==> src/rtl/core_bus_master_pkg.sv <==
// Shared micro-architecture types for the core-to-Avalon bus master:
// pointer/word types, the FSM state enum and the latched request payload.
package core_bus_master_pkg;

    localparam int unsigned PTR_W  = 30;
    localparam int unsigned WORD_W = 32;
    localparam int unsigned BE_W   = 4;
    localparam int unsigned CNT_W  = 10;

    typedef logic [PTR_W-1:0]  ptr;
    typedef logic [WORD_W-1:0] word;

    typedef enum logic [1:0] {
        IDLE    = 2'd0,
        REQ     = 2'd1,
        WAIT_RD = 2'd2,
        DONE    = 2'd3
    } bus_master_state;

    // Request captured from the core when a transaction is accepted
    typedef struct packed {
        ptr              addr;
        logic            write;
        word             data;
        logic [BE_W-1:0] be;
    } bus_req_t;

    localparam word RD_ABORT_DATA = 32'hFFFF_FFFF;

endpackage

==> src/rtl/core_bus_master.sv <==
// Single-outstanding bridge from the core bus port to a pipelined Avalon-MM
// master, with a per-transaction cycle timeout and a sticky error flag.
module core_bus_master
    import core_bus_master_pkg::*;
#(
    parameter int unsigned TIMEOUT = 255
) (
    input  logic              clk,
    input  logic              rst,
    input  ptr                bus_addr,
    input  logic              bus_start,
    input  logic              bus_write,
    input  word               bus_data_wr,
    input  logic [BE_W-1:0]   bus_data_be,
    output logic              bus_ready,
    output word               bus_data_rd,
    output logic              bus_error,
    output logic [WORD_W-1:0] avl_address,
    output logic              avl_read,
    output logic              avl_write,
    output logic [WORD_W-1:0] avl_writedata,
    output logic [BE_W-1:0]   avl_byteenable,
    input  logic              avl_waitrequest,
    input  logic [WORD_W-1:0] avl_readdata,
    input  logic              avl_readdatavalid
);

    bus_master_state  state_q, state_d;
    logic [CNT_W-1:0] cnt_q, cnt_d;
    bus_req_t         req_q, req_d;
    logic             bus_ready_q, bus_ready_d;
    word              rd_data_q, rd_data_d;
    logic             error_q, error_d;
    logic             avl_read_q, avl_read_d;
    logic             avl_write_q, avl_write_d;
    logic             timeout_c;

    // cnt_q holds cycles already spent in flight, so this is the TIMEOUT-th cycle
    assign timeout_c = (cnt_q >= CNT_W'(TIMEOUT - 1));

    // Next-state and registered-output logic
    always_comb begin
        state_d     = state_q;
        cnt_d       = cnt_q;
        req_d       = req_q;
        rd_data_d   = rd_data_q;
        error_d     = error_q;
        bus_ready_d = 1'b0;
        avl_read_d  = 1'b0;
        avl_write_d = 1'b0;

        unique case (state_q)
            IDLE: begin
                if (bus_start) begin
                    req_d = '{addr:  bus_addr,
                              write: bus_write,
                              data:  bus_data_wr,
                              be:    bus_write ? bus_data_be : {BE_W{1'b1}}};
                    cnt_d       = '0;
                    state_d     = REQ;
                    avl_read_d  = ~bus_write;
                    avl_write_d = bus_write;
                end
            end
            REQ: begin
                cnt_d = cnt_q + CNT_W'(1);
                if (!avl_waitrequest) begin
                    if (req_q.write) begin
                        state_d     = DONE;
                        bus_ready_d = 1'b1;
                    end else begin
                        state_d = WAIT_RD;
                    end
                end else if (timeout_c) begin
                    if (!req_q.write) begin
                        rd_data_d = RD_ABORT_DATA;
                    end
                    error_d     = 1'b1;
                    state_d     = DONE;
                    bus_ready_d = 1'b1;
                end else begin
                    avl_read_d  = ~req_q.write;
                    avl_write_d = req_q.write;
                end
            end
            WAIT_RD: begin
                cnt_d = cnt_q + CNT_W'(1);
                if (avl_readdatavalid) begin
                    rd_data_d   = avl_readdata;
                    state_d     = DONE;
                    bus_ready_d = 1'b1;
                end else if (timeout_c) begin
                    rd_data_d   = RD_ABORT_DATA;
                    error_d     = 1'b1;
                    state_d     = DONE;
                    bus_ready_d = 1'b1;
                end
            end
            DONE: begin
                state_d = IDLE;
            end
            default: begin
                state_d = IDLE;
            end
        endcase
    end

    always_ff @(posedge clk) begin
        if (rst) begin
            state_q     <= IDLE;
            cnt_q       <= '0;
            req_q       <= '0;
            bus_ready_q <= 1'b0;
            rd_data_q   <= '0;
            error_q     <= 1'b0;
            avl_read_q  <= 1'b0;
            avl_write_q <= 1'b0;
        end else begin
            state_q     <= state_d;
            cnt_q       <= cnt_d;
            req_q       <= req_d;
            bus_ready_q <= bus_ready_d;
            rd_data_q   <= rd_data_d;
            error_q     <= error_d;
            avl_read_q  <= avl_read_d;
            avl_write_q <= avl_write_d;
        end
    end

    assign bus_ready      = bus_ready_q;
    assign bus_data_rd    = rd_data_q;
    assign bus_error      = error_q;
    assign avl_address    = {req_q.addr, 2'b00};
    assign avl_read       = avl_read_q;
    assign avl_write      = avl_write_q;
    assign avl_writedata  = req_q.data;
    assign avl_byteenable = req_q.be;

endmodule

==> config.mk <==
export PLATFORM = asap7
export DESIGN_NAME = core_bus_master
export DESIGN_NICKNAME = d
export VERILOG_FILES = /design/src/rtl/core_bus_master_pkg.sv /design/src/rtl/core_bus_master.sv
export SDC_FILE = /design/constraint.sdc
export NUM_CORES = 1
export LEC_CHECK = 0
export ABC_AREA = 0
export ABC_CLOCK_PERIOD_IN_PS = 579
export BUFFER_PORTS_ARGS = -buffer_cell BUFx4_ASAP7_75t_R
export CORE_ASPECT_RATIO = 1.2
export CORE_MARGIN = 1.2
export CORE_UTILIZATION = 50
export CORNER = WC
export DETAILED_ROUTE_END_ITERATION = 6
export PLACE_DENSITY_LB_ADDON = 0.1
export REMOVE_ABC_BUFFERS = 1
export SETUP_SLACK_MARGIN = 15.0
export SLEW_MARGIN = 30
export SYNTH_ARGS = -nofsm -noshare
export SYNTH_HDL_FRONTEND = slang
export SYNTH_SLANG_ARGS = --single-unit
==> constraint.sdc <==
# times in ps, capacitances in fF
create_clock -name clk -period 579 [get_ports clk]
set_clock_uncertainty 20 [all_clocks]
set_input_delay 173.7 -clock clk [delete_from_list [all_inputs] [get_ports clk]]
set_output_delay 173.7 -clock clk [all_outputs]
set_load 2 [all_outputs]
==> asap7_excerpts/config.mk <==
# From asap7/config.mk (excerpt)
# The design's config.mk overrides what is set with ?=.
export DONT_USE_CELLS          = *x1p*_ASAP7* *xp*_ASAP7*
export DONT_USE_CELLS          += SDF* ICG*
export MIN_ROUTING_LAYER       ?= M2
export MIN_CLK_ROUTING_LAYER   ?= M4
export MAX_ROUTING_LAYER       ?= M7
==> asap7_excerpts/tech.lef <==
# From asap7/lef/asap7_tech_1x_201209.lef (excerpt)
LAYER M1
  TYPE ROUTING ;
  DIRECTION VERTICAL ;
  PITCH 0.036 ;
  WIDTH 0.018 ;
END M1
LAYER M2
  TYPE ROUTING ;
  DIRECTION HORIZONTAL ;
  WIDTH 0.018 ;
  PITCH 0.045 0.036 ;
END M2
LAYER M3
  TYPE ROUTING ;
  DIRECTION VERTICAL ;
  PITCH 0.036 ;
  WIDTH 0.018 ;
END M3
LAYER M4
  TYPE ROUTING ;
  DIRECTION HORIZONTAL ;
  PITCH 0.048 ;
  WIDTH 0.024 ;
END M4
LAYER M5
  TYPE ROUTING ;
  DIRECTION VERTICAL ;
  PITCH 0.048 ;
  WIDTH 0.024 ;
END M5
LAYER M6
  TYPE ROUTING ;
  DIRECTION HORIZONTAL ;
  PITCH 0.064 ;
  WIDTH 0.032 ;
END M6
LAYER M7
  TYPE ROUTING ;
  DIRECTION VERTICAL ;
  PITCH 0.064 ;
  WIDTH 0.032 ;
  TYPE ROUTING ;
  DIRECTION VERTICAL ;
END M7
# From asap7/lef/asap7sc7p5t_28_R_1x_220121a.lef (excerpt)
SITE asap7sc7p5t
  CLASS CORE ;
  SIZE 0.054 BY 0.270 ;
END asap7sc7p5t
==> asap7_excerpts/setRC.tcl <==
# From asap7/setRC.tcl (excerpt)
# kohm/um and fF/um, for estimates until the routed wires are extracted.
set_layer_rc -layer M2 -resistance 4.62311E-02 -capacitance 1.84542E-01
set_layer_rc -layer M3 -resistance 3.63251E-02 -capacitance 1.53955E-01
set_layer_rc -layer M4 -resistance 2.03083E-02 -capacitance 1.89434E-01
set_layer_rc -layer M5 -resistance 1.93005E-02 -capacitance 1.71593E-01
set_layer_rc -layer M6 -resistance 1.18619E-02 -capacitance 1.76146E-01
set_layer_rc -layer M7 -resistance 1.25311E-02 -capacitance 1.47030E-01
set_wire_rc -signal -resistance 3.23151E-02 -capacitance 1.73323E-01
set_wire_rc -clock -resistance 5.13971E-02 -capacitance 1.44549E-01
==> asap7_excerpts/cells.lib <==
/* Parts of the Liberty data used for synthesis and timing (excerpt, values as in the source). It
   holds, for a selection of cell families, the type with the most total area after synthesis. Some
   cells of the worst setup path after layout are included. Delay tables are given for some arcs of
   that path, cut to the rows and columns near its slews and loads. Of an arc's conditions, only
   those that set its delay on the path are kept. Further tables are examples, with their first few
   index points only. Units and nominal conditions, the same in each file, are given once.
   Everything else is left out. */
/* asap7/lib/NLDM/asap7sc7p5t_AO_RVT_SS_nldm_211120.lib.gz */
library (asap7sc7p5t_AO_RVT_SS_nldm_211120) {
  delay_model : table_lookup;
  capacitive_load_unit (1,ff);
  leakage_power_unit : "1pW";
  time_unit : "1ps";
  voltage_unit : "1V";
  nom_temperature : 100;
  nom_voltage : 0.63;
  operating_conditions (PVT_0P63V_100C) {
    process : 1;
    temperature : 100;
    voltage : 0.63;
  }
  lu_table_template (delay_template_7x7_x1) {
    variable_1 : input_net_transition;
    variable_2 : total_output_net_capacitance;
  }
  cell (AOI221x1_ASAP7_75t_R) {
    area : 0.20412;
    pin (Y) {
      direction : output;
      function : "(!A1 * !B1 * !C) + (!A1 * !B2 * !C) + (!A2 * !B1 * !C) + (!A2 * !B2 * !C)";
      max_capacitance : 46.08;
      timing () {
        related_pin : "B1";
        timing_sense : negative_unate;
        timing_type : combinational;
        when : "(A1 * !A2 * B2 * !C)";
        cell_rise (delay_template_7x7_x1) {
          index_1 ("80, 160");
          index_2 ("0.72, 1.44");
          values ( \
            "32.0462, 41.1802", \
            "38.0452, 49.7433" \
          );
        }
      }
    }
    pin (A1) {
      direction : input;
      capacitance : 0.820883;
      rise_capacitance : 0.808829;
      fall_capacitance : 0.820883;
    }
    pin (A2) {
      direction : input;
      capacitance : 0.775728;
      rise_capacitance : 0.771825;
      fall_capacitance : 0.775728;
    }
    pin (B1) {
      direction : input;
      capacitance : 0.822134;
      rise_capacitance : 0.813827;
      fall_capacitance : 0.822134;
    }
    pin (B2) {
      direction : input;
      capacitance : 0.782233;
      rise_capacitance : 0.77932;
      fall_capacitance : 0.782233;
    }
    pin (C) {
      direction : input;
      capacitance : 0.816621;
      rise_capacitance : 0.816621;
      fall_capacitance : 0.814927;
    }
  }
}
/* asap7/lib/NLDM/asap7sc7p5t_INVBUF_RVT_SS_nldm_220122.lib.gz */
library (asap7sc7p5t_INVBUF_RVT_SS_nldm_211120) {
  lu_table_template (delay_template_7x7_x1) {
    variable_1 : input_net_transition;
    variable_2 : total_output_net_capacitance;
  }
  power_lut_template (power_template_7x7_x1) {
    variable_1 : input_transition_time;
    variable_2 : total_output_net_capacitance;
  }
  cell (BUFx2_ASAP7_75t_R) {
    area : 0.0729;
    leakage_power () {
      value : 1885.9;
    }
    pin (Y) {
      direction : output;
      function : "A";
      max_capacitance : 92.16;
      internal_power () {
        related_pin : "A";
        rise_power (power_template_7x7_x1) {
          index_1 ("5, 10, 20");
          index_2 ("1.44, 2.88");
          values ( \
            "0.136934, 0.143171", \
            "0.135041, 0.141069", \
            "0.130876, 0.135984" \
          );
        }
      }
    }
    pin (A) {
      direction : input;
      capacitance : 0.5065;
      rise_capacitance : 0.5065;
      fall_capacitance : 0.506375;
    }
  }
  cell (BUFx6f_ASAP7_75t_R) {
    area : 0.1458;
    pin (Y) {
      direction : output;
      function : "A";
      max_capacitance : 184.32;
      timing () {
        related_pin : "A";
        timing_sense : positive_unate;
        timing_type : combinational;
        cell_fall (delay_template_7x7_x1) {
          index_1 ("10, 20");
          index_2 ("23.04, 46.08, 92.16");
          values ( \
            "44.2316, 63.2571, 100.827", \
            "47.8333, 66.8814, 104.484" \
          );
        }
      }
    }
    pin (A) {
      direction : input;
      capacitance : 1.11924;
      rise_capacitance : 1.11924;
      fall_capacitance : 1.11802;
    }
  }
  cell (INVx1_ASAP7_75t_R) {
    area : 0.04374;
    pin (Y) {
      direction : output;
      function : "!A";
      max_capacitance : 46.08;
      timing () {
        related_pin : "A";
        timing_sense : negative_unate;
        timing_type : combinational;
        cell_fall (delay_template_7x7_x1) {
          index_1 ("80, 160");
          index_2 ("1.44, 2.88, 5.76");
          values ( \
            "32.2549, 44.0278, 61.344", \
            "43.8698, 60.0924, 84.6722" \
          );
        }
      }
    }
    pin (A) {
      direction : input;
      capacitance : 0.578766;
      rise_capacitance : 0.578766;
      fall_capacitance : 0.578112;
    }
  }
}
/* asap7/lib/NLDM/asap7sc7p5t_OA_RVT_SS_nldm_211120.lib.gz */
library (asap7sc7p5t_OA_RVT_SS_nldm_211120) {
  cell (OA211x2_ASAP7_75t_R) {
    area : 0.11664;
    leakage_power () {
      value : 2244.72;
    }
    pin (Y) {
      direction : output;
      function : "(A1 * B * C) + (A2 * B * C)";
      max_capacitance : 92.16;
    }
    pin (A1) {
      direction : input;
      capacitance : 0.452518;
      rise_capacitance : 0.450054;
      fall_capacitance : 0.452518;
    }
    pin (A2) {
      direction : input;
      capacitance : 0.481403;
      rise_capacitance : 0.481403;
      fall_capacitance : 0.480953;
    }
    pin (B) {
      direction : input;
      capacitance : 0.364942;
      rise_capacitance : 0.364942;
      fall_capacitance : 0.359935;
    }
    pin (C) {
      direction : input;
      capacitance : 0.375156;
      rise_capacitance : 0.375156;
      fall_capacitance : 0.368269;
    }
  }
}
/* asap7/lib/NLDM/asap7sc7p5t_SEQ_RVT_SS_nldm_220123.lib */
library (asap7sc7p5t_SEQ_RVT_SS_nldm_220123) {
  lu_table_template (delay_template_7x7) {
    variable_1 : input_net_transition;
    variable_2 : total_output_net_capacitance;
  }
  power_lut_template (passive_power_template_7x1) {
    variable_1 : input_transition_time;
  }
  cell (DFFHQNx1_ASAP7_75t_R) {
    area : 0.2916;
    leakage_power () {
      value : 3148.24;
    }
    pin (QN) {
      direction : output;
      function : "IQN";
      max_capacitance : 46.08;
      timing () {
        related_pin : "CLK";
        timing_sense : non_unate;
        timing_type : rising_edge;
        cell_rise (delay_template_7x7) {
          index_1 ("20, 40, 80");
          index_2 ("5.76, 11.52");
          values ( \
            "115.641, 153.635", \
            "122.435, 160.434", \
            "132.8, 170.79" \
          );
        }
      }
    }
    pin (CLK) {
      direction : input;
      capacitance : 0.446638;
      rise_capacitance : 0.446567;
      fall_capacitance : 0.446638;
      internal_power () {
        when : "(!D * !QN)";
        fall_power (passive_power_template_7x1) {
          index_1 ("5, 10, 20");
          values ( \
            "0.451302, 0.449199, 0.445102" \
          );
        }
      }
    }
    pin (D) {
      direction : input;
      capacitance : 0.524726;
      rise_capacitance : 0.524726;
      fall_capacitance : 0.518657;
    }
    ff (IQN,IQNN) {
      clocked_on : "CLK";
      next_state : "!D";
    }
  }
}
/* asap7/lib/NLDM/asap7sc7p5t_SIMPLE_RVT_SS_nldm_211120.lib.gz */
library (asap7sc7p5t_SIMPLE_RVT_SS_nldm_211120) {
  lu_table_template (delay_template_7x7_x1) {
    variable_1 : input_net_transition;
    variable_2 : total_output_net_capacitance;
  }
  cell (OR4x1_ASAP7_75t_R) {
    area : 0.10206;
    pin (Y) {
      direction : output;
      function : "(A) + (B) + (C) + (D)";
      max_capacitance : 46.08;
      timing () {
        related_pin : "B";
        timing_sense : positive_unate;
        timing_type : combinational;
        cell_fall (delay_template_7x7_x1) {
          index_1 ("40, 80, 160");
          index_2 ("0.72, 1.44, 2.88, 5.76");
          values ( \
            "60.2463, 66.5584, 76.6712, 93.4106", \
            "68.0551, 74.5163, 84.7357, 101.497", \
            "79.5323, 86.1476, 96.8014, 114.194" \
          );
        }
      }
    }
    pin (A) {
      direction : input;
      capacitance : 0.553988;
      rise_capacitance : 0.553988;
      fall_capacitance : 0.55117;
    }
    pin (B) {
      direction : input;
      capacitance : 0.50988;
      rise_capacitance : 0.503481;
      fall_capacitance : 0.50988;
    }
    pin (C) {
      direction : input;
      capacitance : 0.505853;
      rise_capacitance : 0.497947;
      fall_capacitance : 0.505853;
    }
    pin (D) {
      direction : input;
      capacitance : 0.524946;
      rise_capacitance : 0.515291;
      fall_capacitance : 0.524946;
    }
  }
}
== Yosys cells after proc, flatten, opt, wreduce, memory -nomap -nowiden ==
Cells that the tools add are included.
Cells by class
  bitwise logic cells: 2
  multiplexer cells: 32
  $lt $le $gt $ge: 1
  equal/unequal tests: 9
  add/subtract/negate cells: 1
  reduce and logical (&&, ||, !) cells: 8
Operators by type and width (number)
  $mux W32: 5
  $pmux W32 S2: 1
  $pmux W10 S2: 1
  $mux W1: 14
  $add A10 B1 Y10 const B: 1
  $ge A10 B8 Y1 const B: 1
  $mux W10: 1
  $ne A2 B2 Y1 const B: 5
  $mux W2: 4
  $pmux W1 S2: 4
  $pmux W2 S4: 1
  $reduce_and A5 Y1: 1
  $eq A2 B2 Y1 const B: 2
  $mux W4: 1
  $reduce_and A2 Y1: 2
  $reduce_bool A2 Y1: 2
  $ne A3 B3 Y1 const B: 1
  $reduce_and A3 Y1: 1
  $eq A2 B1 Y1 const B: 1
  $logic_not A2 Y1: 1
  $not A1 Y1: 2
  $reduce_or A2 Y1: 1
Word-level totals
  output and inout bits: 104
  input port bits: 104
  logic and storage cells: 64
  register bits after elaboration: 115

== Logic depth before layout (Yosys ltp) ==
  word-level depth: 4
  depth in mapped cells: 6
  gate-level depth less buffers: 4

== Least setup slack after synthesis ==
No wires, ideal clock.
  path type: input to register
  start: input bus_start
  end: register req_q, in the netlist avl_address[28]
  path slack: 144.0 ps
  data required time: 531.4 ps
  setup time: 27.6 ps
  arrival time: 387.4 ps
  cell stages on the path: 5
  cells stage by stage: AND3x1 BUFx2 BUFx2 OA211x2 BUFx2
Between the ends
  longest elaborated chain between the ends: 1
Ends and longest elaborated chain
  start: declaration: line core_bus_master.sv:11  | input logic bus_start,
  $reduce_and A2 Y1 (no source line)
  end signal: assignment: line core_bus_master.sv:121  | req_q <= req_d;
  end: declaration: line core_bus_master.sv:30  | bus_req_t req_q, req_d;
No other way between the ends.
A chain may end at the register's enable or synchronous reset.

== Worst setup path in the final report ==
  start: register state_q[1]
  end: register rd_data_q[28] (netlist: bus_data_rd[28])
Between the ends
  longest elaborated chain between the ends: 3
  elaborated cells between the ends (all ways): 9
Ends and longest elaborated chain
  start: declaration: line core_bus_master.sv:28  | bus_master_state state_q, state_d;
  start signal: assignment: line core_bus_master.sv:119  | state_q <= state_d;
  $eq A2 B2 Y1 or $eq A2 B1 Y1 (tied branches): line core_bus_master.sv:52  | unique case (state_q)
  $ne A3 B3 Y1 (no source line) (tied with other cells)
  $reduce_and A5 Y1 (no source line)
  end signal: assignment: line core_bus_master.sv:123  | rd_data_q <= rd_data_d;
  end: declaration: line core_bus_master.sv:32  | word rd_data_q, rd_data_d;
Parallel ways exist; a longest one is shown, timed or not.

== Cells and area after synthesis, for the excerpt's cell types ==
Cells by type
  DFFHQNx1: number 115, area 33.534 um^2
  BUFx2: number 169, area 12.320 um^2
  OA211x2: number 72, area 8.398 um^2
  INVx1: number 150, area 6.561 um^2
  AOI221x1: number 32, area 6.532 um^2
  OR4x1: number 6, area 0.612 um^2
  BUFx6f: number 4, area 0.583 um^2
  other types (21): number 130, area 12.262 um^2
  total: number 678, area 80.802 um^2

== Worst setup path after layout, arc by arc ==
Loads are pin plus wire capacitance. Wire resistance can move a delay away from a plain table lookup.
Launch
  path type: register to register
  clock arrival at the launching flip-flop: 120.5 ps
Arc by arc
  DFFHQNx1: timing arc CLK to QN, edges rise to rise, wire delay to the input 0.0 ps, slew at the input 21.8 ps, load 8.15 fF, arc delay 131.7 ps
  INVx1: timing arc A to Y, edges rise to fall, wire delay to the input 0.7 ps, slew at the input 134.5 ps, load 4.79 fF, arc delay 69.5 ps
  OR4x1: timing arc B to Y, edges fall to fall, wire delay to the input 0.3 ps, slew at the input 83.3 ps, load 1.75 fF, arc delay 77.2 ps
  OA22x2: timing arc B1 to Y, edges fall to fall, wire delay to the input 0.1 ps, slew at the input 35.1 ps, load 1.22 fF, arc delay 46.2 ps
  BUFx6f: timing arc A to Y, edges fall to fall, wire delay to the input 0.1 ps, slew at the input 17.7 ps, load 31.53 fF, arc delay 46.6 ps
  AOI221x1: timing arc B1 to Y, edges fall to rise, wire delay to the input 15.4 ps, slew at the input 81.8 ps, load 0.70 fF, arc delay 31.9 ps
At the end point
  arrival time: 540.3 ps
  data required time: 648.3 ps
  path slack: 108.0 ps

==> impl_metrics.py <==
metrics = {
    "global_routing": {
        "grt_max_degree": 67,
        "grt_pass1_vias": 5208,
        "grt_pass1_wl_mm": 2.58,
        "grt.total_usage": 0.0877,
        "grt-ovfl-total": 0,
    },
    "synth": {
        "syn_inst": 678,
        "yosysSeqAreaShare": 0.415,
        "yosysTopAreaCell": "DFFHQNx1",
        "yosysTopAreaCellShare": 0.415,
        "yosys.cell_types.count": 28,
        "synth_top_flop_cell": "DFFHQNx1",
        "synth_area_um2": 80.8,
        "synth-seq-cells": 115,
        "yosys_warnings": 1,
        "ys_top_cells_by_area": "DFFHQNx1, BUFx2, OA211x2",
        "postSynth.asyncResetShare": 0,
        "syn_avg_cell_area_um2": 0.119,
    },
    "clocking": {
        "cts.sinks": 115,
        "ctsHtreeMaxLevel": 4,
        "cts_setup_buffers": 0,
        "clock_latency_ps": 121,
        "ctsHoldBuffers": 0,
        "cts_buffers": 17,
        "cts_tree": "done",
        "cts.path.max_buffers": 2,
        "cts_root_buf": "BUFx4",
        "post_cts_resized": 0,
        "path_clk_slew_ps": 22,
    },
    "placed_design": {
        "routabilityCongestion": 0.547,
        "hpwl_mm": 1.21,
        "io_buffer_count": 205,
        "dpl.cell_count": 820,
        "place_area_um2": 92.7,
    },
    "worst_setup_path": {
        "critPathMaxFanout": 32,
        "crit_arrival_ps": 540,
        "startpoint_type": "register",
        "end_kind": "register",
        "required_ps": 648,
        "critPathKind": "reg -> reg",
    },
    "finish": {
        "fillCellCount": 876,
        "area_delta_synth_final_pct": 22.5,
        "design_area_um2": 99.0,
        "antenna_cells": 0,
        "finalNonFillerCells": 850,
        "multiInputGateArea_um2": 27.7,
        "drive_gt1_frac": 0.525,
        "layout_common_cells": "BUFx4, INVx1, DFFHQNx1, OA211x2, OR2x2",
        "regArea_um2": 33.5,
        "postLayoutCoreUtil": 0.622,
        "nets": 841,
        "final_common_cell": "BUFx4",
    },
    "floorplanning": {
        "die_area_um2": 229,
        "start_util": 0.508,
        "die_w_um": 14.0,
        "die_y_um": 16.3,
        "design.core.area_um2": 159,
        "ios": 208,
        "rows": 51,
    },
    "detailed_routing": {
        "drc": 0,
        "wl_mm": 1.62,
        "vias": 5281,
        "ant_nets": 0,
        "drt_first_pass_iters": 4,
        "wire_per_inst_um": 1.91,
        "via_per_inst": 6.21,
        "drt_iter0_drc": 69,
    },
    "sta": {
        "hold_viol": 0,
        "setup_viol": 0,
        "tightest_slew_ps": 190,
        "finalMaxSlewViolations": 0,
        "fin_crit_ps": 471,
        "fin_crit_sh": 0.813,
        "rsz0062_at_grt": "no",
        "slew_headroom": 0.406,
        "fmax_mhz": 2120,
        "tns_ps": 0,
    },
    "status": {
        "status": "finished clean",
    },
    "flow_run": {
        "maxCapViolCount": 0,
    },
    "pwr": {
        "powerDensity_nw_per_um2": 5730,
        "totalPowerFinal_w": 0.000567,
        "ir_drop_uv": 2350,
        "p_leak_nw": 1410,
    },
    "min_path": {
        "hold_class": "reg -> reg",
    },
}
flip-flops by register name (all words and copies together), names as in the netlist, 2 cells and up:
register,cells
state_q,2
bus_data_rd,32
cnt_q,10
avl_writedata,32
avl_byteenable,4
avl_address,30
routing by layer:
| layer | vias up | GRT usage | routed length [um] |
|---|---|---|---|
| M7 | - | 0 | 0 |
| M6 | 0 | 0 | 0 |
| M5 | 0 | 0.0358 | 89 |
| M4 | 97 | 0.0544 | 213 |
| M3 | 374 | 0.158 | 696 |
| M2 | 2665 | 0.186 | 623 |
| M1 | 2145 | - | - |
metrics by stage:
step | hold slack (ps) | setup WS, ps
after detailed placement | 64.1 | 86.8
after CTS | 65.1 | 115
after global placement | 64.0 | 89.6
after global routing | 63.2 | 90.6
final | 65.3 | 108
after floorplan | 60.3 | -79.7
worst paths after layout:
| check | startpoint | endpoint | slack (ps) | depth (start not counted) |
|---|---|---|---|---|
| worst min-delay path | bus_data_rd[9] | bus_data_rd[9] | 65 | 1 |
| worst min register to register | bus_data_rd[9] | bus_data_rd[9] | 65 | 1 |
| worst max-delay path | state_q[1] | bus_data_rd[28] | 108 | 5 |
| worst max register to register | state_q[1] | bus_data_rd[28] | 108 | 5 |
power by group:
group / internal, W / leakage, nW / switching (W)
sequential: 0.000207 / 311 / 0.00000586
combinational: 0.0000566 / 963 / 0.0000427
clock: 0.000178 / 132 / 0.0000764
synthesized netlist by cell type, types with 4 or more instances:
library cell / number
DFFHQNx1: 115
AO21x1: 5
AOI221x1: 32
BUFx2: 169
OA211x2: 72
OR3x1: 10
OR2x2: 64
BUFx6f: 4
OAI21x1: 5
OR4x1: 6
NAND2x1: 8
AND3x1: 7
OA21x2: 8
INVx1: 150
AOI21x1: 5
NOR2x1: 4
worst max-delay path, cell delays in order, from the launching register on:
cell and delay [ps]:
DFFHQNx1 132, INVx1 70, OR4x1 77, OA22x2 46, BUFx6f 47, AOI221x1 32
kinds of logic (layout without fill, tap and decap cells):
family                 after synthesis  in the layout  synth area share
AO/OA/AOI/OAI                      131            131             0.222
AND/OR/NAND/NOR                    105            105             0.117
flip-flops                         115            115             0.415
buffers and inverters              324            393             0.242
XOR/XNOR                             2              2           0.00397
other                                1              2          0.000541
final cells by class:
type	instances	share of cell area
clock buffer	29	0.0632
clock inverter	1	0.00103
inverter	150	0.0664
multi-input combinational	238	0.279
sequential	115	0.339
tap	102	0.0300
tie	2	0.000884
timing repair buffer	213	0.220
Power figures use the tool's default switching activity.
